==> src/rtl/regfile_wb_arbiter_pkg.sv <==
// Shared widths, FSM encoding and request payload for the regfile writeback arbiter.
package regfile_wb_arbiter_pkg;

    localparam int unsigned WORD        = 32;
    localparam int unsigned RF_ADDR_W   = 5;
    localparam int unsigned RF_NUM_REGS = 32;

    typedef enum logic {
        WBA_INIT = 1'b0,
        WBA_RUN  = 1'b1
    } wba_state_e;

    typedef struct packed {
        logic [RF_ADDR_W-1:0] dest;
        logic [WORD-1:0]      data;
    } wb_req_t;

endpackage

==> src/rtl/regfile_wb_arbiter_rr.sv <==
// Combinational round-robin arbiter: first valid requester at or after ptr wins.
module rr_arbiter #(
    parameter int unsigned NREQ = 2
) (
    input  logic [NREQ-1:0]          valid,
    input  logic [$clog2(NREQ)-1:0]  ptr,
    output logic [NREQ-1:0]          grant_c,
    output logic [$clog2(NREQ)-1:0]  grant_idx_c,
    output logic                     any_c
);
    localparam int unsigned IDW = $clog2(NREQ);

    int unsigned idx;

    always_comb begin
        grant_c     = '0;
        grant_idx_c = '0;
        any_c       = 1'b0;
        idx         = 0;
        for (int unsigned k = 0; k < NREQ; k++) begin
            idx = (32'(ptr) + k) % NREQ;
            if (!any_c && valid[idx]) begin
                any_c       = 1'b1;
                grant_c[idx] = 1'b1;
                grant_idx_c = IDW'(idx);
            end
        end
    end

endmodule

==> src/rtl/regfile_wb_arbiter.sv <==
// Shares the regfile write port among NREQ writeback requesters, clearing the regfile after reset.
module regfile_wb_arbiter
    import regfile_wb_arbiter_pkg::*;
#(
    parameter int unsigned NREQ       = 2,
    parameter int unsigned NUM_REGS   = RF_NUM_REGS,
    parameter int unsigned INIT_CLEAR = 1,
    parameter int unsigned ZERO_R0    = 1
) (
    input  logic                        clk,
    input  logic                        reset_n,
    input  logic [NREQ-1:0]             req_valid,
    output logic [NREQ-1:0]             req_ready,
    input  logic [NREQ*RF_ADDR_W-1:0]   req_dest,
    input  logic [NREQ*WORD-1:0]        req_data,
    output logic                        rf_write,
    output logic [RF_ADDR_W-1:0]        rf_address_dest,
    output logic [WORD-1:0]             rf_write_data,
    output logic [$clog2(NREQ)-1:0]     grant_id,
    output logic                        init_done
);
    localparam int unsigned IDW = $clog2(NREQ);

    wba_state_e           state, state_nxt;
    logic [RF_ADDR_W-1:0] cnt, cnt_nxt;
    logic [IDW-1:0]       ptr, ptr_nxt;
    logic                 rf_write_nxt, init_done_nxt;
    logic [RF_ADDR_W-1:0] addr_nxt;
    logic [WORD-1:0]      data_nxt;
    logic [IDW-1:0]       gid_nxt;

    logic [NREQ-1:0] grant_c;
    logic [IDW-1:0]  win_c;
    logic            any_c;
    wb_req_t         sel_c;

    rr_arbiter #(.NREQ(NREQ)) u_rr (
        .valid       (req_valid),
        .ptr         (ptr),
        .grant_c     (grant_c),
        .grant_idx_c (win_c),
        .any_c       (any_c)
    );

    // Payload of the current winner
    always_comb begin
        sel_c.dest = req_dest[RF_ADDR_W*32'(win_c) +: RF_ADDR_W];
        sel_c.data = req_data[WORD*32'(win_c) +: WORD];
    end

    // Grants are only offered once the clear sequence is over
    always_comb begin
        req_ready = (state == WBA_RUN) ? grant_c : '0;
    end

    always_comb begin
        state_nxt     = state;
        cnt_nxt       = cnt;
        ptr_nxt       = ptr;
        rf_write_nxt  = 1'b0;
        addr_nxt      = rf_address_dest;
        data_nxt      = rf_write_data;
        gid_nxt       = grant_id;
        init_done_nxt = init_done;
        case (state)
            WBA_INIT: begin
                rf_write_nxt = 1'b1;
                addr_nxt     = cnt;
                data_nxt     = '0;
                cnt_nxt      = cnt + RF_ADDR_W'(1);
                if (cnt == RF_ADDR_W'(NUM_REGS - 1)) begin
                    state_nxt     = WBA_RUN;
                    cnt_nxt       = '0;
                    init_done_nxt = 1'b1;
                end
            end
            WBA_RUN: begin
                init_done_nxt = 1'b1;
                if (any_c) begin
                    // Writes to r0 are consumed but never reach the regfile
                    rf_write_nxt = !((ZERO_R0 != 0) && (sel_c.dest == '0));
                    addr_nxt     = sel_c.dest;
                    data_nxt     = sel_c.data;
                    gid_nxt      = win_c;
                    ptr_nxt      = (32'(win_c) == NREQ - 1) ? '0 : IDW'(32'(win_c) + 1);
                end
            end
            default: state_nxt = WBA_RUN;
        endcase
    end

    always_ff @(posedge clk or negedge reset_n) begin
        if (!reset_n) begin
            state           <= (INIT_CLEAR != 0) ? WBA_INIT : WBA_RUN;
            cnt             <= '0;
            ptr             <= '0;
            rf_write        <= 1'b0;
            rf_address_dest <= '0;
            rf_write_data   <= '0;
            grant_id        <= '0;
            init_done       <= 1'b0;
        end else begin
            state           <= state_nxt;
            cnt             <= cnt_nxt;
            ptr             <= ptr_nxt;
            rf_write        <= rf_write_nxt;
            rf_address_dest <= addr_nxt;
            rf_write_data   <= data_nxt;
            grant_id        <= gid_nxt;
            init_done       <= init_done_nxt;
        end
    end

endmodule

==> config.mk <==
export PLATFORM = asap7
export DESIGN_NAME = regfile_wb_arbiter
export DESIGN_NICKNAME = d
export VERILOG_FILES = /design/src/rtl/regfile_wb_arbiter_pkg.sv /design/src/rtl/regfile_wb_arbiter_rr.sv /design/src/rtl/regfile_wb_arbiter.sv
export SDC_FILE = /design/constraint.sdc
export NUM_CORES = 1
export LEC_CHECK = 0
export BUFFER_PORTS_ARGS = -buffer_cell BUFx2_ASAP7_75t_R
export CORE_ASPECT_RATIO = 1.25
export CORE_UTILIZATION = 30
export CORNER = BC
export CTS_BUF_LIST = BUFx16f_ASAP7_75t_R
export DETAILED_ROUTE_END_ITERATION = 8
export PLACE_DENSITY = 0.52
export SETUP_SLACK_MARGIN = 40.0
export SYNTH_ARGS = -nofsm -noshare
export SYNTH_HDL_FRONTEND = slang
export SYNTH_SLANG_ARGS = --single-unit
==> constraint.sdc <==
# times in ps, capacitances in fF
create_clock -name clk -period 430 [get_ports clk]
set_clock_uncertainty 10 [all_clocks]
set_input_delay 21.5 -clock clk [delete_from_list [all_inputs] [get_ports clk]]
set_output_delay 21.5 -clock clk [all_outputs]
set_load 2 [all_outputs]
== Yosys cells after proc, flatten, opt, wreduce, memory -nomap -nowiden ==
Index checks and enable logic that the tools add are counted.

* Register bits: 47
* Bits of input ports: 78
* Output and inout port bits: 42
* Word-level logic and storage cells: 57

* Add/subtract/negate cells: 3
* $mul: 1
* Magnitude comparators: 4
* Equal/unequal tests: 3
* Shift operators: 2
* Muxes and demuxes: 27
* Bitwise logic cells: 2
* Reduce and logical (&&, ||, !) cells: 7

{| class="wikitable"
|+ Operators with widths
! operator !! number
|-
| 32-bit one-hot mux with 2 select lines || 1
|-
| 64-bit by 7-bit variable part select with 32-bit output || 1
|-
| 32-bit 2-to-1 mux || 1
|-
| 1-bit 2-to-1 mux || 15
|-
| 5-bit 2-to-1 mux || 2
|-
| 5-bit one-hot mux with 2 select lines || 1
|-
| 10-bit by 5-bit variable part select with 5-bit output || 1
|-
| 2-bit 2-to-1 mux || 3
|-
| 5-bit by 1-bit adder with 5-bit output, second input constant || 1
|-
| 5-bit == test, second input constant || 1
|-
| 5-bit logical NOT || 1
|-
| 1-bit by 2-bit < comparator with 1-bit output, second input constant || 2
|-
| 3-bit by 1-bit multiplier with 4-bit output, first input constant || 1
|-
| 1-bit one-hot mux with 2 select lines || 2
|-
| 1-bit logical AND || 3
|-
| 1-bit adder, second input constant || 2
|-
| 1-bit demux with 1-bit select || 2
|-
| 1-bit greater-or-equal comparator, second input constant || 2
|-
| 1-bit logical NOT || 2
|-
| 2-bit by 1-bit != test with 1-bit output, second input constant || 1
|-
| 2-bit != test, second input constant || 1
|-
| 2-bit bitwise OR || 1
|-
| 2-bit AND reduction || 1
|-
| 1-bit inverter || 1
|}

== Depth between registers and ports, before layout ==
Gate-level depths: netlist of the first run.

* Depth after elaboration: 12
* Gate-level depth with buffers: 6
* Gate-level depth less buffers: 4

== By module ==
A second synthesis of the first run with hierarchy kept.

* Cells, all modules: 295
* Area total of the unflattened synthesis: 38.929 um^2

{| class="wikitable"
|+ By module, submodules not included
! module !! times used !! cells each !! area an instance (um^2) !! seq. area each (um^2)
|-
| regfile_wb_arbiter || 1 || 290 || 38.462 || 17.817
|-
| rr_arbiter || 1 || 5 || 0.467 || 0.000
|}

== Worst setup path before layout of the first run ==
Ideal clock, no wire load.

* Path type: reg2reg
* Start: register ptr
* End: register rf_write_data[13]
* Setup time: 14.7 ps
* Arrival time: 146.1 ps
* Data required time: 405.3 ps
* Path slack: 259.3 ps
* Cell stages (with the launch flop): 7
* Buffers on the path: 2
* Clock period less this slack: 170.7 ps
* Cell sequence: DFFASRHQNx1 -> NAND2x2 -> BUFx6f -> BUFx6f -> AND3x1 -> AO21x1 -> AO22x2

* Longest elaborated chain between the ends: 9
* Elaborated cells on any way between the ends: 15
* Classes of those cells: add/sub (1); eq/ne (1); shift (1); mux (10); reduce/logical (2)

{| class="wikitable"
|+ RTL lines
! item !! line !! text
|-
| from (decl) || regfile_wb_arbiter.sv:26 || <nowiki>logic [IDW-1:0] ptr, ptr_nxt;</nowiki>
|-
| from (signal assigned) || regfile_wb_arbiter.sv:105 || <nowiki>ptr <= ptr_nxt;</nowiki>
|-
| 1-bit 2-to-1 mux (implied by the code) (2 in series) || regfile_wb_arbiter_rr.sv:22 || <nowiki>if (!any_c && valid[idx]) begin</nowiki>
|-
| 1-bit 2-to-1 mux || regfile_wb_arbiter_rr.sv:22 ||
|-
| 1-bit logical NOT || regfile_wb_arbiter_rr.sv:22 ||
|-
| 1-bit logical AND || regfile_wb_arbiter_rr.sv:22 ||
|-
| 1-bit 2-to-1 mux || regfile_wb_arbiter_rr.sv:22 ||
|-
| 64-bit by 7-bit variable part select with 32-bit output || regfile_wb_arbiter.sv:48 || <nowiki>sel_c.data = req_data[WORD*32'(win_c) +: WORD];</nowiki>
|-
| 32-bit 2-to-1 mux || regfile_wb_arbiter.sv:79 || <nowiki>if (any_c) begin</nowiki>
|-
| 32-bit one-hot mux with 2 select lines || regfile_wb_arbiter.sv:65 || <nowiki>case (state)</nowiki>
|-
| to (signal assigned) || regfile_wb_arbiter.sv:108 || <nowiki>rf_write_data <= data_nxt;</nowiki>
|-
| to (decl) || regfile_wb_arbiter.sv:18 || <nowiki>output logic [WORD-1:0] rf_write_data,</nowiki>
|}

Several ways; a longest one is shown, not always the timed one. The select of a mux whose other input is x is not followed.
A chain may end at the register's enable or synchronous reset.

== Worst setup path after layout of the first run ==
* Start: register ptr
* End: register rf_write

* Longest elaborated chain between the ends: 12
* Elaborated cells on any way between the ends: 17
* Classes of those cells: add/sub (1); mul (1); shift (1); mux (10); reduce/logical (4)

{| class="wikitable"
|+ RTL lines
! item !! line !! text
|-
| 1-bit 2-to-1 mux (implied by the code) (2 in series) || regfile_wb_arbiter_rr.sv:22 ||
|-
| 1-bit 2-to-1 mux || regfile_wb_arbiter_rr.sv:22 ||
|-
| 1-bit logical NOT || regfile_wb_arbiter_rr.sv:22 ||
|-
| 1-bit logical AND || regfile_wb_arbiter_rr.sv:22 ||
|-
| 1-bit 2-to-1 mux || regfile_wb_arbiter_rr.sv:22 ||
|-
| 3-bit by 1-bit multiplier with 4-bit output || regfile_wb_arbiter.sv:47 || <nowiki>sel_c.dest = req_dest[RF_ADDR_W*32'(win_c) +: RF_ADDR_W];</nowiki>
|-
| 10-bit by 5-bit variable part select with 5-bit output || regfile_wb_arbiter.sv:47 ||
|-
| 5-bit logical NOT || regfile_wb_arbiter.sv:81 || <nowiki>rf_write_nxt = !((ZERO_R0 != 0) && (sel_c.dest == '0));</nowiki>
|-
| 1-bit logical NOT || regfile_wb_arbiter.sv:81 ||
|-
| 1-bit 2-to-1 mux * || regfile_wb_arbiter.sv:79 ||
|-
| 1-bit one-hot mux with 2 select lines * || regfile_wb_arbiter.sv:65 ||
|-
| net rf_write_nxt || regfile_wb_arbiter.sv:27 || <nowiki>logic rf_write_nxt, init_done_nxt;</nowiki>
|-
| to (signal assigned) || regfile_wb_arbiter.sv:106 || <nowiki>rf_write <= rf_write_nxt;</nowiki>
|-
| to (decl) || regfile_wb_arbiter.sv:16 || <nowiki>output logic rf_write,</nowiki>
|}

The timed path passes the listed nets; every way through them passes the cells marked *. The select of a mux whose other input is x is not followed.

==> results of run 1 <==
## how the worst max path moves through the flow
stage,cells past startpoint,endpoint,slack [ps],start
6_report,4,rf_write,170,ptr
5_1_grt,4,rf_write,159,ptr
4_1_cts,4,rf_write,171,ptr
3_5_place_dp,4,rf_write_data[25],168,req_valid[1]
3_3_place_gp,4,rf_write_data[23],172,req_valid[1]
2_1_floorplan,6,rf_write_data[13],259,ptr
## power breakdown
part / total [W] / switching, W / leakage [nW] / internal (W)
registers: 0.000155 / 0.00000609 / 5.42 / 0.000149
logic: 0.000116 / 0.0000593 / 15.0 / 0.0000566
clock network: 0.000169 / 0.0000616 / 1.70 / 0.000108
total: 0.000440 / 0.000127 / 22.1 / 0.000313
## cells by family (layout without fill, tap and decap cells)
| logic type | after synthesis | in the layout | synth area share [%] |
|---|---|---|---|
| other | 1 | 47 | 0.118 |
| flip-flops | 47 | 47 | 47.9 |
| XOR/XNOR | 4 | 4 | 1.73 |
| buffers and inverters | 66 | 175 | 10.4 |
| AO/OA/AOI/OAI | 87 | 87 | 27.1 |
| AND/OR/NAND/NOR | 52 | 52 | 12.8 |
## routing by layer
| layer | GRT usage (%) | up-vias | part of all wire, % |
|---|---|---|---|
| M6 | 0 | 0 | 0 |
| M7 | 0 | - | 0 |
| M5 | 3.56 | 0 | 8.0 |
| M3 | 11.8 | 198 | 44 |
| M4 | 2.69 | 78 | 11 |
| M1 | - | 1144 | - |
| M2 | 14.6 | 1620 | 37 |
## registers in the layout, indices dropped and copies added (netlist names)
signal	count
rf_write_data	32
ptr	1
grant_id	1
rf_address_dest	5
init_done	1
state	1
cnt	5
rf_write	1
## worst max-delay path, delay by kind of cell, from the launching register on
kind	cells	cell delay, ps
AOI/OAI and AO/OA	2	62
and+or+nand+nor	2	125
DFF	1	52
## layout make-up
type	count	area, um^2	area share, %
sequential	47	17.8	35.2
multi-input combinational	143	15.5	30.6
timing repair buffer	123	8.97	17.7
tap	90	2.62	5.18
tie	47	2.06	4.06
inverter	44	1.94	3.83
clock buffer	5	1.60	3.17
clock inverter	3	0.146	0.288
## layout by cell type (no fill, tap or decap)
cell,netlist,layout
AO21x1,38,38
BUFx2,13,123
OR3x1,3,3
AND3x1,38,38
OA21x2,2,2
OAI21x1,3,3
NAND2x1,1,1
AO22x2,10,10
INVx2,1,2
TIEHIx1,1,47
OAI22x1,4,4
AND2x2,3,3
OR2x2,1,1
NOR2x1,1,1
OA211x2,1,1
AO221x1,1,1
NOR2x2,1,1
AO22x1,22,22
BUFx16f,0,5
OR4x1,1,1
OR5x1,1,1
OA33x2,1,1
INVx1,43,45
AOI22x1,1,1
XOR2x2,3,3
NAND2x2,2,2
XNOR2x2,1,1
AOI211x1,4,4
DFFASRHQNx1,47,47
## metrics by stage
step	std cells	hold slack (ps)	util [%]	instance area, um^2	power, W
2_1_floorplan	303	-5.40	-	39.2	0.000231
3_3_place_gp	490	31.3	40.5	48.6	0.000272
3_5_place_dp	490	30.5	40.5	48.6	0.000273
4_1_cts	502	3.91	42.2	50.6	0.000444
5_1_grt	502	3.19	42.2	50.6	0.000455
6_report	502	3.37	42.2	50.6	0.000440
==> flow_summary.toml, run 1 <==
[setup_path]
arrival_ps = 277
endpoint_kind = "register"
slowest_stage = "NAND2x2"
slowest_delay_ps = 65
rr_worst_depth = 4
r2r-end = "rf_write"
critical_path_class = "reg2reg"
worstSetupStartpointType = "register"
reg2reg_slack_ps = 170
crit_required_ps = 447
cp_common_cell = "NAND2x2"
reg2reg_from = "ptr"
cp_max_fo = 40
cp_cell_sequence = "NAND2x2, NAND2x2, AO221x1, OA33x2"

[timing]
hold_viol_final = 0
rsz0062_at_grt = "false"
setup_slack_ps = 170
setup_viol_count_final = 0
final_max_slew_viol_count = 0
min_period_ps = 260
fin_crit_sh_pct = 60.4
fin_setup_tns_ps = 0
max_freq_ghz = 3.85
slew-limit-headroom_pct = 49.4
max_slew.worst_pin.slew_ps = 162

[synth]
yosys.cell_count.top_type = "DFFASRHQNx1"
synth_area_um2 = 37.2
synth_top_area_share_pct = 47.9
yosys_warnings = 1
synthArstFlopShare_pct = 100
ys_seq_area_share_pct = 47.9
syn-mean-instance-area_um2 = 0.145
synth_cell_types = 30
synth_cells = 257
synth_top_flop_cell = "DFFASRHQNx1"
synthTopCellsByArea = "DFFASRHQNx1 48%, AND3x1 8.9%, AO21x1 8.9%"
synth_seq_cells = 47
yosys-top-cells-count = "47 x DFFASRHQNx1, 43 x INVx1, 38 x AND3x1, 38 x AO21x1, 22 x AO22x1"
synth_area_leader_cell = "DFFASRHQNx1"

[placement]
portBuffers = 119
pre_cts_ws_ps = 168
place_congestion = 0.520
hpwl_um = 682

[route]
num_vias = 3040
wl_per_cell_um = 1.87
via_per_inst = 6.06
route.m4.wl_um = 100
wl_m3_um = 416
drtIter0Drc = 75
drt_pass1_iterations = 3
antenna_left = 0
drt_wl_total_um = 939
drc_errors = 0
wirelength_m2_um = 346

[final_layout]
drive_gt1_share_pct = 37.6
finalNetCount = 489
num-fill-cells = 655
antennaDiodeCount = 0
area_growth_pct = 36.2

[clock_network]
postCtsSetupBuffers = 0
h-tree-depth = 2
cts_tree = "done"
clkTransAtPathRegs_ps = 9
post_cts_resized = 0
cts-buffers-inserted = 5
cts_sinks = 47
holdBufCountCts = 4
worstSkewPairLatency_ps = 32
cts_buffer_depth = 2
clockRootBuffer = "BUFx16f"

[global_route]
grt_pass1_wl_um = 1430
grt_pass1_vias = 2957
gr-total-overflow = 0
grt_usage_pct = 6.58
grt_start_max_net_pins = 48

[pwr]
power_leakage_nw = 22.1
ir_drop_mv = 2.97
power_density_nw_per_um2 = 8690

[floorplan]
die_y_um = 14.4
ios = 120
die_x_um = 12.0
start_util_pct = 31.0
dieArea_um2 = 173
coreArea_um2 = 120
rows = 45

[flow_run]
drv_cap = 0

[status]
status = "finished, final reports clean"

[worst_hold_path]
hp-class = "in2async"
No activity file was read; power rests on OpenSTA's default activity.
==> run 2, diff against run 1 <==
Settings changed: PLACE_DENSITY 0.52 to 0.54.
Clock period 430 ps to 232 ps, I/O delays scaled along.
==> run 2 against run 1 <==
Against the previous run:
- critical path depth is the same
- sequential power up 85%
- combinational power grew 100%
- die area did not move
==> flow_summary.toml, run 2 (synthesis gave the netlist of run 1 again) <==
[clock_network]
cts_sinks = 47
cts_tree = "done"
clkTransAtPathRegs_ps = 9
clockRootBuffer = "BUFx16f"
cts-buffers-inserted = 5
cts_buffer_depth = 2
h-tree-depth = 2
worstSkewPairLatency_ps = 32

[global_route]
grt_start_max_net_pins = 48
grt_pass1_wl_um = 1530
grt_pass1_vias = 3206
gr-total-overflow = 0
grt_usage_pct = 6.99

[flow_run]
drv_cap = 0

[route]
wl_m3_um = 454
via_per_inst = 5.98
antenna_left = 0
num_vias = 3282
drtIter0Drc = 88
top_layer = "M5"
drc_errors = 0
wirelength_m2_um = 346
wl_per_cell_um = 1.81
drt_wl_total_um = 995
drt_pass1_iterations = 3
route.m4.wl_um = 117

[final_layout]
drive_gt1_share_pct = 44.4
reg.largest.list = "rf_write_data (32), cnt (5), rf_address_dest (5)"
area_growth_pct = 46.2
final_cell_mix = "160 x BUFx2, 47 x DFFASRHQNx1, 47 x TIEHIx1"
regMostFlops = "rf_write_data"
multi_input_area_um2 = 15.5
design_area_um2 = 54.4
finalNetCount = 536
fin_util_pct = 45.3
seqCellArea_um2 = 17.8
antennaDiodeCount = 0
num-fill-cells = 633
final_common_cell = "BUFx2"
largest_register_ff_count = 32

[status]
status = "finished, final reports clean"

[floorplan]
coreArea_um2 = 120
die_y_um = 14.4
die_x_um = 12.0
dieArea_um2 = 173
rows = 45
start_util_pct = 31.0
ios = 120

[placement]
hpwl_um = 720
place_area_um2 = 49.4
place_congestion = 0.542
portBuffers = 119

[setup_path]
critical_path_class = "reg2out"
worstSetupStartpointType = "register"
endpoint_kind = "output pin"
crit_required_ps = 210
arrival_ps = 164
cp_max_fo = 17

[timing]
final_max_slew_viol_count = 0
slew-limit-headroom_pct = 51.0
hold_viol_final = 0
max_slew.worst_pin.slew_ps = 157
max_freq_ghz = 5.38
setup_viol_count_final = 0
fin_crit_sh_pct = 80.1
min_period_ps = 186
fin_setup_tns_ps = 0
rsz0062_at_grt = "false"

[pwr]
power_leakage_nw = 24.8
ir_drop_mv = 5.27
power_density_nw_per_um2 = 15700

[worst_hold_path]
hp-class = "in2async"
==> run 2: layer usage <==
| layer | global-route usage (%) | vias up |
|---|---|---|
| M3 | 13.3 | 234 |
| M5 | 3.63 | 0 |
| M2 | 14.8 | 1737 |
| M6 | 0 | 0 |
| M1 | - | 1238 |
| M7 | 0 | - |
| M4 | 2.78 | 73 |
==> run 2: through the flow <==
step / power (W) / setup WS (ps) / hold WS [ps] / cells
after global placement: 0.000508 / 55.6 / 23.3 / 499
after floorplan: 0.000427 / 61.3 / -15.3 / 303
after detailed placement: 0.000508 / 53.6 / 22.8 / 499
after global routing: 0.000880 / 41.8 / 1.52 / 549
final: 0.000853 / 46.3 / 0.112 / 549
after CTS: 0.000859 / 40.8 / 0.721 / 548
==> run 2: repair_timing <==
item / in CTS / in global routing
endpoints found under the setup margin: 0 / 1
endpoints found under the hold margin: 36 / 0
setup buffers: 0 / 1
gates resized for setup: 0 / 1
hold buffers: 41 / 0
==> run 2: layout make-up <==
cell class	count	area share (%)
Clock buffer	5	2.95
Tie cell	47	3.78
Timing Repair Buffer	170	23.2
Sequential cell	47	32.8
Multi-Input combinational cell	143	28.5
Inverter	44	3.57
Tap cell	90	4.83
Clock inverter	3	0.429
==> run 2: worst max-delay path, cell delays in order (launching register included) <==
cell	delay, ps
DFFASRHQNx1	51
NAND2x2	20
BUFx4f	24
AND3x1	20
BUFx2	16
==> run 2: power breakdown <==
group / internal (W) / switching [W]
Combinational: 0.000120 / 0.000115
Sequential: 0.000275 / 0.0000109
Clock: 0.000203 / 0.000128
Total: 0.000598 / 0.000255
==> run 2: final timing paths <==
check	start	slack [ps]	to	cells after the start
max reg2reg	ptr	50	rf_address_dest[0]	6
min	reset_n	0.1	rf_write_data[30]	1
min reg2reg	grant_id	30	grant_id	1
max in group asynchronous	reset_n	183	rf_address_dest[1]	1
max	ptr	46	req_ready[1]	4
min in group clk	req_valid[0]	1	rf_write	2
